### config.mk
export PLATFORM = ihp-sg13g2
export DESIGN_NAME = instr_loader
export DESIGN_NICKNAME = d
export VERILOG_FILES = /design/src/rtl/instr_loader_pkg.sv /design/src/rtl/instr_loader_word_assembler.sv /design/src/rtl/instr_loader.sv
export SDC_FILE = /design/constraint.sdc
export NUM_CORES = 1
export LEC_CHECK = 0
export BUFFER_PORTS_ARGS = -buffer_cell sg13g2_buf_2
export CORE_ASPECT_RATIO = 1.1
export CORE_UTILIZATION = 49
export CTS_CLUSTER_SIZE = 4
export DETAILED_ROUTE_END_ITERATION = 6
export PLACE_DENSITY = 0.75
export RECOVER_POWER = 50
export REMOVE_ABC_BUFFERS = 1
export SYNTH_ARGS = -nofsm -noshare
export SYNTH_HDL_FRONTEND = slang
export SYNTH_SLANG_ARGS = --single-unit
### constraint.sdc
create_clock -name clock -period 1.4 [get_ports clock]
set_clock_uncertainty 0.2 [all_clocks]
set_input_delay 0.07 -clock clock [delete_from_list [all_inputs] [get_ports clock]]
set_output_delay 0.07 -clock clock [all_outputs]
set_load 0.1 [all_outputs]
### src/rtl/instr_loader_pkg.sv
`default_nettype none
// ============================================================================
// Module      : instr_loader_pkg
// Description : Shared types and constants for the instruction loader.
// Revision    : 1.0 - initial release
// ============================================================================
package instr_loader_pkg;

  // Bytes assembled into one instruction word
  localparam int BYTES_PER_WORD = 4;

  // Default number of words loaded per session
  localparam int DEFAULT_WORDS = 32;

  // Loader session state
  typedef enum logic [1:0] {
    ST_IDLE  = 2'd0,
    ST_LOAD  = 2'd1,
    ST_WRITE = 2'd2,
    ST_DONE  = 2'd3
  } state_t;

endpackage
`default_nettype wire

### src/rtl/instr_loader_word_assembler.sv
`default_nettype none
// ============================================================================
// Module      : word_assembler
// Description : Little-endian byte shift-in. Tracks the byte position and
//               flags the cycle in which the final byte of a word is taken.
// Revision    : 1.0 - initial release
// ============================================================================
module word_assembler
  import instr_loader_pkg::*;
(
  input  logic        clock,
  input  logic        reset,
  input  logic        clear,          // restart at byte 0 for a new session
  input  logic        accept,         // byte handshake completes this cycle
  input  logic [7:0]  byte_in,
  output logic [31:0] word_next,      // word including this cycle's byte
  output logic        word_complete   // final byte of the word accepted
);

  localparam int IDX_W = $clog2(BYTES_PER_WORD);

  logic [IDX_W-1:0] byte_index_q, byte_index_d;
  logic [31:0]      word_q, word_d;

  // Place the accepted byte at its lane; partial words persist across gaps
  always_comb begin
    word_d       = word_q;
    byte_index_d = byte_index_q;
    if (clear) begin
      byte_index_d = '0;
    end else if (accept) begin
      for (int k = 0; k < BYTES_PER_WORD; k++) begin
        if (byte_index_q == IDX_W'(k)) begin
          word_d[8*k +: 8] = byte_in;
        end
      end
      // Power-of-two lane count, so the increment wraps to 0 after lane 3
      byte_index_d = byte_index_q + IDX_W'(1);
    end
  end

  // Byte position and partial word registers
  always_ff @(posedge clock) begin
    if (reset) begin
      byte_index_q <= '0;
      word_q       <= '0;
    end else begin
      byte_index_q <= byte_index_d;
      word_q       <= word_d;
    end
  end

  assign word_next     = word_d;
  assign word_complete = accept && (byte_index_q == IDX_W'(BYTES_PER_WORD - 1));

endmodule
`default_nettype wire

### src/rtl/instr_loader.sv
`default_nettype none
// ============================================================================
// Module      : instr_loader
// Description : Streams program bytes into 32-bit words and writes them to
//               consecutive instruction-memory slots, one session at a time.
// Revision    : 1.0 - initial release
// ============================================================================
module instr_loader
  import instr_loader_pkg::*;
#(
  parameter int WORDS  = DEFAULT_WORDS,
  parameter int ADDR_W = 32
) (
  input  logic                   clock,
  input  logic                   reset,
  input  logic                   start,
  input  logic [7:0]             byteIn,
  input  logic                   byteValid,
  output logic                   byteReady,
  output logic [ADDR_W-1:0]      writeAddress,
  output logic [31:0]            writeData,
  output logic                   writeEnable,
  output logic                   busy,
  output logic                   done,
  output logic [$clog2(WORDS):0] wordCount
);

  localparam int CNT_W = $clog2(WORDS) + 1;

  state_t             state_q, state_d;
  logic [CNT_W-1:0]   word_index_q, word_index_d;
  logic [CNT_W-1:0]   word_count_q, word_count_d;
  logic [ADDR_W-1:0]  write_address_q, write_address_d;
  logic [31:0]        write_data_q, write_data_d;
  logic               write_enable_q, write_enable_d;
  logic               byte_ready_q, byte_ready_d;
  logic               busy_q, busy_d;
  logic               done_q, done_d;

  logic               session_clear;
  logic               byte_accept;
  logic [31:0]        asm_word;
  logic               asm_complete;

  // Handshake only counts while the loader is advertising readiness
  assign byte_accept = byteValid && byte_ready_q;

  word_assembler u_word_assembler (
    .clock         (clock),
    .reset         (reset),
    .clear         (session_clear),
    .accept        (byte_accept),
    .byte_in       (byteIn),
    .word_next     (asm_word),
    .word_complete (asm_complete)
  );

  // Next-state, counter and output computation; outputs follow the next state
  always_comb begin
    state_d         = state_q;
    word_index_d    = word_index_q;
    word_count_d    = word_count_q;
    write_address_d = write_address_q;
    write_data_d    = write_data_q;
    session_clear   = 1'b0;

    case (state_q)
      ST_IDLE, ST_DONE: begin
        if (start) begin
          state_d       = ST_LOAD;
          word_index_d  = '0;
          word_count_d  = '0;
          session_clear = 1'b1;
        end
      end
      ST_LOAD: begin
        // Capture address and full word as the final byte arrives so both
        // are stable for the whole write cycle and hold afterwards
        if (asm_complete) begin
          state_d         = ST_WRITE;
          write_address_d = ADDR_W'(word_index_q) << 2;
          write_data_d    = asm_word;
        end
      end
      ST_WRITE: begin
        word_index_d = word_index_q + CNT_W'(1);
        word_count_d = word_count_q + CNT_W'(1);
        state_d      = (word_index_q == CNT_W'(WORDS - 1)) ? ST_DONE : ST_LOAD;
      end
      default: begin
        state_d = ST_IDLE;
      end
    endcase

    byte_ready_d   = (state_d == ST_LOAD);
    write_enable_d = (state_d == ST_WRITE);
    busy_d         = (state_d == ST_LOAD) || (state_d == ST_WRITE);
    done_d         = (state_d == ST_DONE);
  end

  // Session FSM with registered outputs; reset overrides any pending start
  always_ff @(posedge clock) begin
    if (reset) begin
      state_q         <= ST_IDLE;
      word_index_q    <= '0;
      word_count_q    <= '0;
      write_address_q <= '0;
      write_data_q    <= '0;
      write_enable_q  <= 1'b0;
      byte_ready_q    <= 1'b0;
      busy_q          <= 1'b0;
      done_q          <= 1'b0;
    end else begin
      state_q         <= state_d;
      word_index_q    <= word_index_d;
      word_count_q    <= word_count_d;
      write_address_q <= write_address_d;
      write_data_q    <= write_data_d;
      write_enable_q  <= write_enable_d;
      byte_ready_q    <= byte_ready_d;
      busy_q          <= busy_d;
      done_q          <= done_d;
    end
  end

  assign byteReady    = byte_ready_q;
  assign writeAddress = write_address_q;
  assign writeData    = write_data_q;
  assign writeEnable  = write_enable_q;
  assign busy         = busy_q;
  assign done         = done_q;
  assign wordCount    = word_count_q;

endmodule
`default_nettype wire

Word level (Yosys, flattened, before mapping)
Index checks and enable logic that the tools add are counted.

storage, ports and cells
  register bits = 90
  word-level logic and storage cells = 50
  output and inout bits = 74

cells by class
  equality and inequality tests = 11
  mux-type cells = 15
  reductions and logical operators = 10
  add/sub/neg operators = 3

operator list
  kind                                            number
  two-way mux 32 bit                              2
  two-way mux 8 bit                               4
  one-hot mux 6 bit (2 select lines)              2
  adder 6 x 1 -> 6 bit (second input constant)    2
  == test 2 bit (second input constant)           6
  == test 2 x 1 -> 1 bit (second input constant)  3
  == test 6 x 5 -> 1 bit (second input constant)  1
  two-way mux 2 bit                               3
  two-way mux 6 bit                               1
  one-hot mux 2 bit (3 select lines)              1
  logical NOT 2 bit                               2
  AND reduction 2 bit                             2
  OR reduction 2 bit                              2
  adder 2 x 1 -> 2 bit (second input constant)    1
  logical AND 1 bit                               2
  two-way mux 1 bit                               2
  inequality test 2 bit (second input constant)   1
  nonzero test 2 bit                              1
  logical OR 1 bit                                1

Depth between registers and ports, before layout
Gate-level depths: netlist (run 1).

  depth in word-level cells = 6
  mapped depth = 6

By module
Synthesis (run 1) repeated with hierarchy kept, for this count alone.

second synthesis, totals
  cell total of the unflattened synthesis = 409
  area total of the unflattened synthesis = 7978.2 um^2

modules (own cells, without submodules)
  module          times used  seq. area each (um^2)  area each (um^2)  cells each
  instr_loader    1           2743.4                 4498.2            246
  word_assembler  1           1665.6                 3480.0            163

Worst setup path after synthesis (run 1)
Ideal clock, no wire load.

  path kind = reg2reg
  from = register byte_ready_q, in the netlist byteReady
  to = register write_data_q[10], in the netlist writeData[10]
  slack = -46 ps
  arrival = 1120 ps
  stages on the path, launching flop included = 7
  required time = 1074 ps
  path through = dfrbpq_1 > nand4_1 > or2_1 > buf_2 > buf_2 > nand2_1 > a21oi_1

on the way
  cells in the longest elaborated chain, start to end = 3

ends and longest elaborated chain
  what                                                       RTL line                                                              source
  start: declaration                                         instr_loader.sv:36                                                    logic byte_ready_q, byte_ready_d;
  start signal: assignment                                   instr_loader.sv:120                                                   byte_ready_q <= byte_ready_d;
  logical AND 1 bit (*)                                      instr_loader.sv:46                                                    assign byte_accept = byteValid && byte_ready_q;
  two-way mux 32 bit or logical AND 1 bit (tied branches)    instr_loader_word_assembler.sv:31, instr_loader_word_assembler.sv:54
  two-way mux 32 bit or AND reduction 2 bit (tied branches)  -
  end signal: assignment                                     instr_loader.sv:118                                                   write_data_q <= write_data_d;
  end: declaration                                           instr_loader.sv:34                                                    logic [31:0] write_data_q, write_data_d;

Every way passes the cells marked *; elsewhere a longest branch is shown, timed or not.
A chain may end at the register's enable or synchronous reset.

Final worst setup path (run 1)
  from = register u_word_assembler.byte_index_q[0]
  to = register write_data_q[15], in the netlist writeData[15]

on the way
  cells in the longest elaborated chain, start to end = 4

ends and longest elaborated chain
  what                      RTL line                           source
  start: declaration        instr_loader_word_assembler.sv:22  logic [IDX_W-1:0] byte_index_q, byte_index_d;
  start signal: assignment  instr_loader_word_assembler.sv:48  byte_index_q <= byte_index_d;
  == test 2 x 1 -> 1 bit    instr_loader_word_assembler.sv:33  if (byte_index_q == IDX_W'(k)) begin
  two-way mux 8 bit         instr_loader_word_assembler.sv:33
  two-way mux 32 bit        instr_loader_word_assembler.sv:31  end else if (accept) begin
  two-way mux 32 bit        instr_loader_word_assembler.sv:29  if (clear) begin

Several ways; a longest one is shown, not always the timed one.

==> impl_metrics.json, run 1 <==
{
  "viasPerCell": 4.91,
  "critPathKind": "reg2reg",
  "crit_slowest_cell": "or2_2",
  "holdPathEnd": "wordCount[4]",
  "globalRouteTotalUtil": 0.0723,
  "rows": 32,
  "critPathMaxStageDelay_ns": 0.25,
  "synth.top_cells.by_area": "dfrbpq_1, nand2_1, a21oi_1, mux2_1, nor2b_1",
  "num_antenna_cells": 0,
  "ys.flop_type": "dfrbpq_1",
  "yosys.area.top_type": "dfrbpq_1",
  "rsz0062_at_grt": "no",
  "cp_top_family": "simple AND/OR/NAND/NOR gates",
  "status": "finished with violations",
  "worstHoldStart": "wordCount[4]",
  "ys_types": 31,
  "cp.required_ns": 1.41,
  "drt_wl_total_mm": 11.9,
  "fin_nets": 579,
  "grt_pass1_vias": 3000,
  "io_buffers": 59,
  "yosysWarnings": 1,
  "fin_crit_sh": 0.922,
  "die_w_um": 148,
  "cts_buffer_depth": 2,
  "syn_avg_cell_area_um2": 17.8,
  "worstPathArrival_ns": 1.30,
  "ir_worst_vdd_mv": 6.68,
  "cp_max_fo": 8,
  "setup_slack_ns": 0.109,
  "die-area_um2": 23500,
  "io_pins": 86,
  "gp_congestion": 0.515,
  "p_leak_nw": 350,
  "dr.pass1.iters": 4,
  "dieHeight_um": 159,
  "grt_antenna_before_repair": 0,
  "cts.clk_slew.worst_paths_ns": 0.03,
  "path_buf_inv": 1,
  "grt.overflow.total": 0,
  "cp_cell_sequence": "nand4_1 -> or2_2 -> buf_1 -> nand2_1 -> a21oi_1",
  "coreArea_um2": 13600,
  "cts_tree": "done",
  "r2r_end": "writeData[15]",
  "finalSetupTns_ns": 0,
  "rrSetupSlack_ns": 0.11,
  "drv_fanout": 1,
  "num-fill-cells": 710,
  "start_util": 0.504,
  "cts_max_level": 4,
  "drt_iter0_drc": 108,
  "maxCapViolations": 0,
  "yosysSeqAreaShare": 0.587,
  "setup_violations": 0,
  "finalCriticalPeriod_ns": 1.29,
  "ff2ff_path_depth": 5,
  "reg2reg_from": "u_word_assembler.byte_index_q[0]",
  "fmax_mhz": 775,
  "synth_seq_cells": 82,
  "start_kind": "flip-flop",
  "root_buffer": "buf_4",
  "slew_viol_final": 0,
  "worstHoldPathCells": 1,
  "cts_inserted_buffers": 17,
  "seqCellArea_um2": 4020,
  "ant_nets": 0,
  "pre_cts_slack_ns": 0.0160,
  "area_growth_pct": 25.5,
  "hpwl_mm": 9.19,
  "hp-class": "reg2reg",
  "drive_gt1_frac": 0.0691,
  "syn-cell-area_um2": 6840,
  "post_drt_wl_per_cell_um": 20.5,
  "violations": "max-fanout violations",
  "synthTopCellsByCount": "dfrbpq_1, nand2_1, a21oi_1",
  "power_per_cell_area_nw_per_um2": 584,
  "drc": 0,
  "grt_max_degree": 17,
  "synth_top_area_frac": 0.587,
  "grt_pass1_wl_mm": 19.3,
  "end_kind": "flip-flop",
  "multi_input_area_um2": 2380,
  "slew_headroom": 0.824,
  "clkLatencyLatePin_ns": 0.34,
  "cts_sinks": 82,
  "synthCells": 385,
  "hold_viol_final": 0,
  "num_vias": 2841,
  "taps": 0,
  "worstMarginPinSlew_ns": 0.441
}
[routing by layer]
metal,wire length [um],vias up,track usage
Metal3,4620,37,0.104
Metal5,0,-,0
Metal4,188,0,0.000765
Metal1,-,1577,-
Metal2,7050,1227,0.195
[how the worst max path moves through the flow]
stage,startpoint,end,cells after the start
3_5_place_dp,state_q[1],u_word_assembler.word_q[23],4
2_1_floorplan,byteReady,done,4
4_1_cts,state_q[1],u_word_assembler.word_q[23],4
3_3_place_gp,state_q[1],u_word_assembler.word_q[19],4
5_1_grt,state_q[1],writeData[15],5
6_report,u_word_assembler.byte_index_q[0],writeData[15],5
[cell families after synthesis]
logic type,share of synthesized area
DFF,0.587
other,0.00212
xor gates and xnor gates,0.0127
muxes,0.0636
buffers and inverters,0.0626
and+or+nand+nor,0.191
AOI/OAI and AO/OA,0.0808
[cell usage in the layout (no fill, tap or decap), drive strengths merged]
master / n
nand2: 84
nand2b: 2
dlygate4sd3: 11
or2: 2
tiehi: 82
inv: 18
mux2: 24
nor3: 4
xnor2: 4
nor4: 1
xor2: 2
nor2: 14
and4: 1
nand3b: 2
a22oi: 2
and2: 2
o21ai: 6
tielo: 26
nand4: 3
buf: 111
dfrbpq: 82
nand3: 6
nor2b: 36
or3: 2
a21oi: 52
[layout make-up]
cell class / count / area share
clock buffer: 17 / 0.0456
inverter: 4 / 0.00254
clock inverter: 14 / 0.00887
multi-input combinational: 249 / 0.277
timing repair buffer: 105 / 0.106
tie: 108 / 0.0913
sequential: 82 / 0.468
[timing repair]
item | 4_1_cts | 5_1_grt
setup endpoints to repair | 0 | 31
hold buffers | 11 | 0
setup buffers | 0 | 1
hold endpoints to repair | 62 | 0
resized for setup | 0 | 1
[metrics by stage]
stage	cells	area (um^2)	hold slack, ns	total power, mW	util
5_1_grt	579	8590	0.0836	5.17	0.632
2_1_floorplan	443	7210	-0.0773	3.44	-
3_5_place_dp	536	8010	0.0566	3.49	0.590
4_1_cts	578	8660	0.0765	5.04	0.638
6_report	579	8590	0.0820	5.01	0.632
3_3_place_gp	536	8010	0.0515	3.49	0.590
[flip-flops by register name (all words and copies together) (netlist names)]
register	cells
busy	1
byteReady	1
done	1
state_q	2
u_word_assembler.byte_index_q	2
u_word_assembler.word_q	24
wordCount	6
word_index_q	6
writeAddress	6
writeData	32
writeEnable	1
[power by group]
| group | total [mW] | internal, mW | switching (mW) |
|---|---|---|---|
| logic | 0.293 | 0.0593 | 0.233 |
| clock network | 1.53 | 0.892 | 0.634 |
| registers | 3.19 | 3.19 | 0.00767 |
| total | 5.01 | 4.14 | 0.875 |
Power figures use the tool's default switching activity.
==> run 2, diff against run 1 <==
- HOLD_SLACK_MARGIN: default -> 0.1
- PLACE_DENSITY: 0.75 -> default
- PLACE_DENSITY_LB_ADDON: default -> 0.3
==> impl_metrics.json, run 2 (synthesized netlist as in run 1, its figures left out) <==
{
  "maxCapViolations": 0,
  "drt_iter0_drc": 192,
  "gp_congestion": 0.498,
  "die_w_um": 148,
  "post_drt_wl_per_cell_um": 20.3,
  "dieHeight_um": 159,
  "num_vias": 2871,
  "cp.required_ns": 1.40,
  "utilization": 0.648,
  "power_per_cell_area_nw_per_um2": 569,
  "cts_tree": "done",
  "cts_inserted_buffers": 17,
  "grt_pass1_wl_mm": 19.5,
  "io_pins": 86,
  "p_leak_nw": 338,
  "area_growth_pct": 28.7,
  "cp_cell_sequence": "nand4_1 -> nor2_2 -> buf_2 -> buf_2 -> nand2_1 -> a21oi_1",
  "fmax_mhz": 758,
  "critPathMaxStageDelay_ns": 0.25,
  "largest_register_ffs": 32,
  "slew_headroom": 0.818,
  "num_antenna_cells": 0,
  "grt_pass1_vias": 3022,
  "finalCriticalPeriod_ns": 1.32,
  "cts_max_level": 4,
  "hpwl_mm": 9.11,
  "root_buffer": "buf_4",
  "ant_nets": 0,
  "layout_common_cells": "nand2_1, dfrbpq_1, tiehi",
  "setup_violations": 0,
  "globalRouteTotalUtil": 0.0723,
  "start_kind": "flip-flop",
  "grt_antenna_before_repair": 0,
  "coreArea_um2": 13600,
  "hold_viol_final": 0,
  "cts_buffer_depth": 2,
  "route.metal3.wl_mm": 4.54,
  "io_buffers": 59,
  "drive_gt1_frac": 0.0776,
  "drc": 0,
  "crit_slowest_cell": "dfrbpq_1",
  "taps": 0,
  "grt.overflow.total": 0,
  "die-area_um2": 23500,
  "ir_worst_vdd_mv": 4.16,
  "worstPathArrival_ns": 1.32,
  "grt_max_degree": 17,
  "violations": "max-fanout violations",
  "dr.pass1.iters": 4,
  "cts.clk_slew.worst_paths_ns": 0.03,
  "fin_nets": 593,
  "status": "finished with violations",
  "start_util": 0.504,
  "rrSetupSlack_ns": 0.08,
  "finalHoldWorstSlack_ns": 0.0952,
  "drv_fanout": 1,
  "rsz0062_at_grt": "yes",
  "cp_max_fo": 8,
  "end_kind": "flip-flop",
  "drt_wl_total_mm": 12.0,
  "critPathKind": "reg2reg",
  "slew_viol_final": 0,
  "layout.cells.most_common": "nand2_1",
  "rows": 32,
  "worstMarginPinSlew_ns": 0.455,
  "viasPerCell": 4.84,
  "hp-class": "reg2reg",
  "cts_sinks": 82,
  "fin_crit_sh": 0.942,
  "clkLatencyLatePin_ns": 0.33,
  "num-fill-cells": 710,
  "cpMostUsedCell": "buf_2",
  "wl_metal4_um": 223,
  "wl_metal2_mm": 7.26
}
## run 2: cell types whose count changed in the layout (fill, tap and decap cells not counted), sizes merged
cell,previous run,this run
dlygate4sd3,11,25
## run 2: final timing paths
path,end,from,cells after the start
setup / recovery,writeData[19],u_word_assembler.byte_index_q[1],6
hold / removal,writeData[6],writeData[6],2
setup reg to reg,writeData[19],u_word_assembler.byte_index_q[1],6
hold reg to reg,writeData[6],writeData[6],2
## run 2: power breakdown
part	total [mW]	switching [mW]	internal, mW
registers	3.19	0.00724	3.19
logic	0.306	0.236	0.0700
clock network	1.51	0.617	0.891
total	5.01	0.861	4.15
## run 2: metrics by stage
stage               setup slack [ns]  TNS, ns  instances  power, mW  area [um^2]
finish                        0.0813        0        593       5.01         8810
floorplan                     -0.262   -11.65        443       3.44         7210
global route                -0.00841  -0.0237        593       5.16         8810
CTS                           0.0312        0        593       5.03         8900
global placement              0.0612        0        536       3.49         8010
detailed placement            0.0151        0        536       3.50         8010
## run 2: area by class of cell
| type | count | area [um^2] | area share |
|---|---|---|---|
| inverters | 4 | 21.8 | 0.00247 |
| multi-input cells | 249 | 2380 | 0.270 |
| flip-flops and latches | 82 | 4020 | 0.456 |
| tie cells | 108 | 784 | 0.0890 |
| repair buffers | 119 | 1140 | 0.129 |
| clock buffers | 17 | 392 | 0.0445 |
| clock inverters | 14 | 76.2 | 0.00865 |
## run 2: critical path, delay by kind of cell, from the launching register on
family / cells / cell delay (ns)
compound gates: 1 / 0.08
buf+inv: 2 / 0.29
flops: 1 / 0.25
simple gates: 3 / 0.38
## run 2: metal layers
| layer | up-vias | GRT usage | share of wire |
|---|---|---|---|
| Metal1 | 1600 | - | - |
| Metal2 | 1233 | 0.204 | 0.60 |
| Metal3 | 38 | 0.0962 | 0.38 |
| Metal4 | 0 | 0.000765 | 0.019 |
| Metal5 | - | 0 | 0 |
## run 2: what timing repair did
action / 4_1_cts / 5_1_grt
hold endpoints to repair: 73 / 0
setup endpoints to repair: 1 / 22
setup buffers: 1 / 0
resized for setup: 0 / 3
hold buffers: 25 / 0
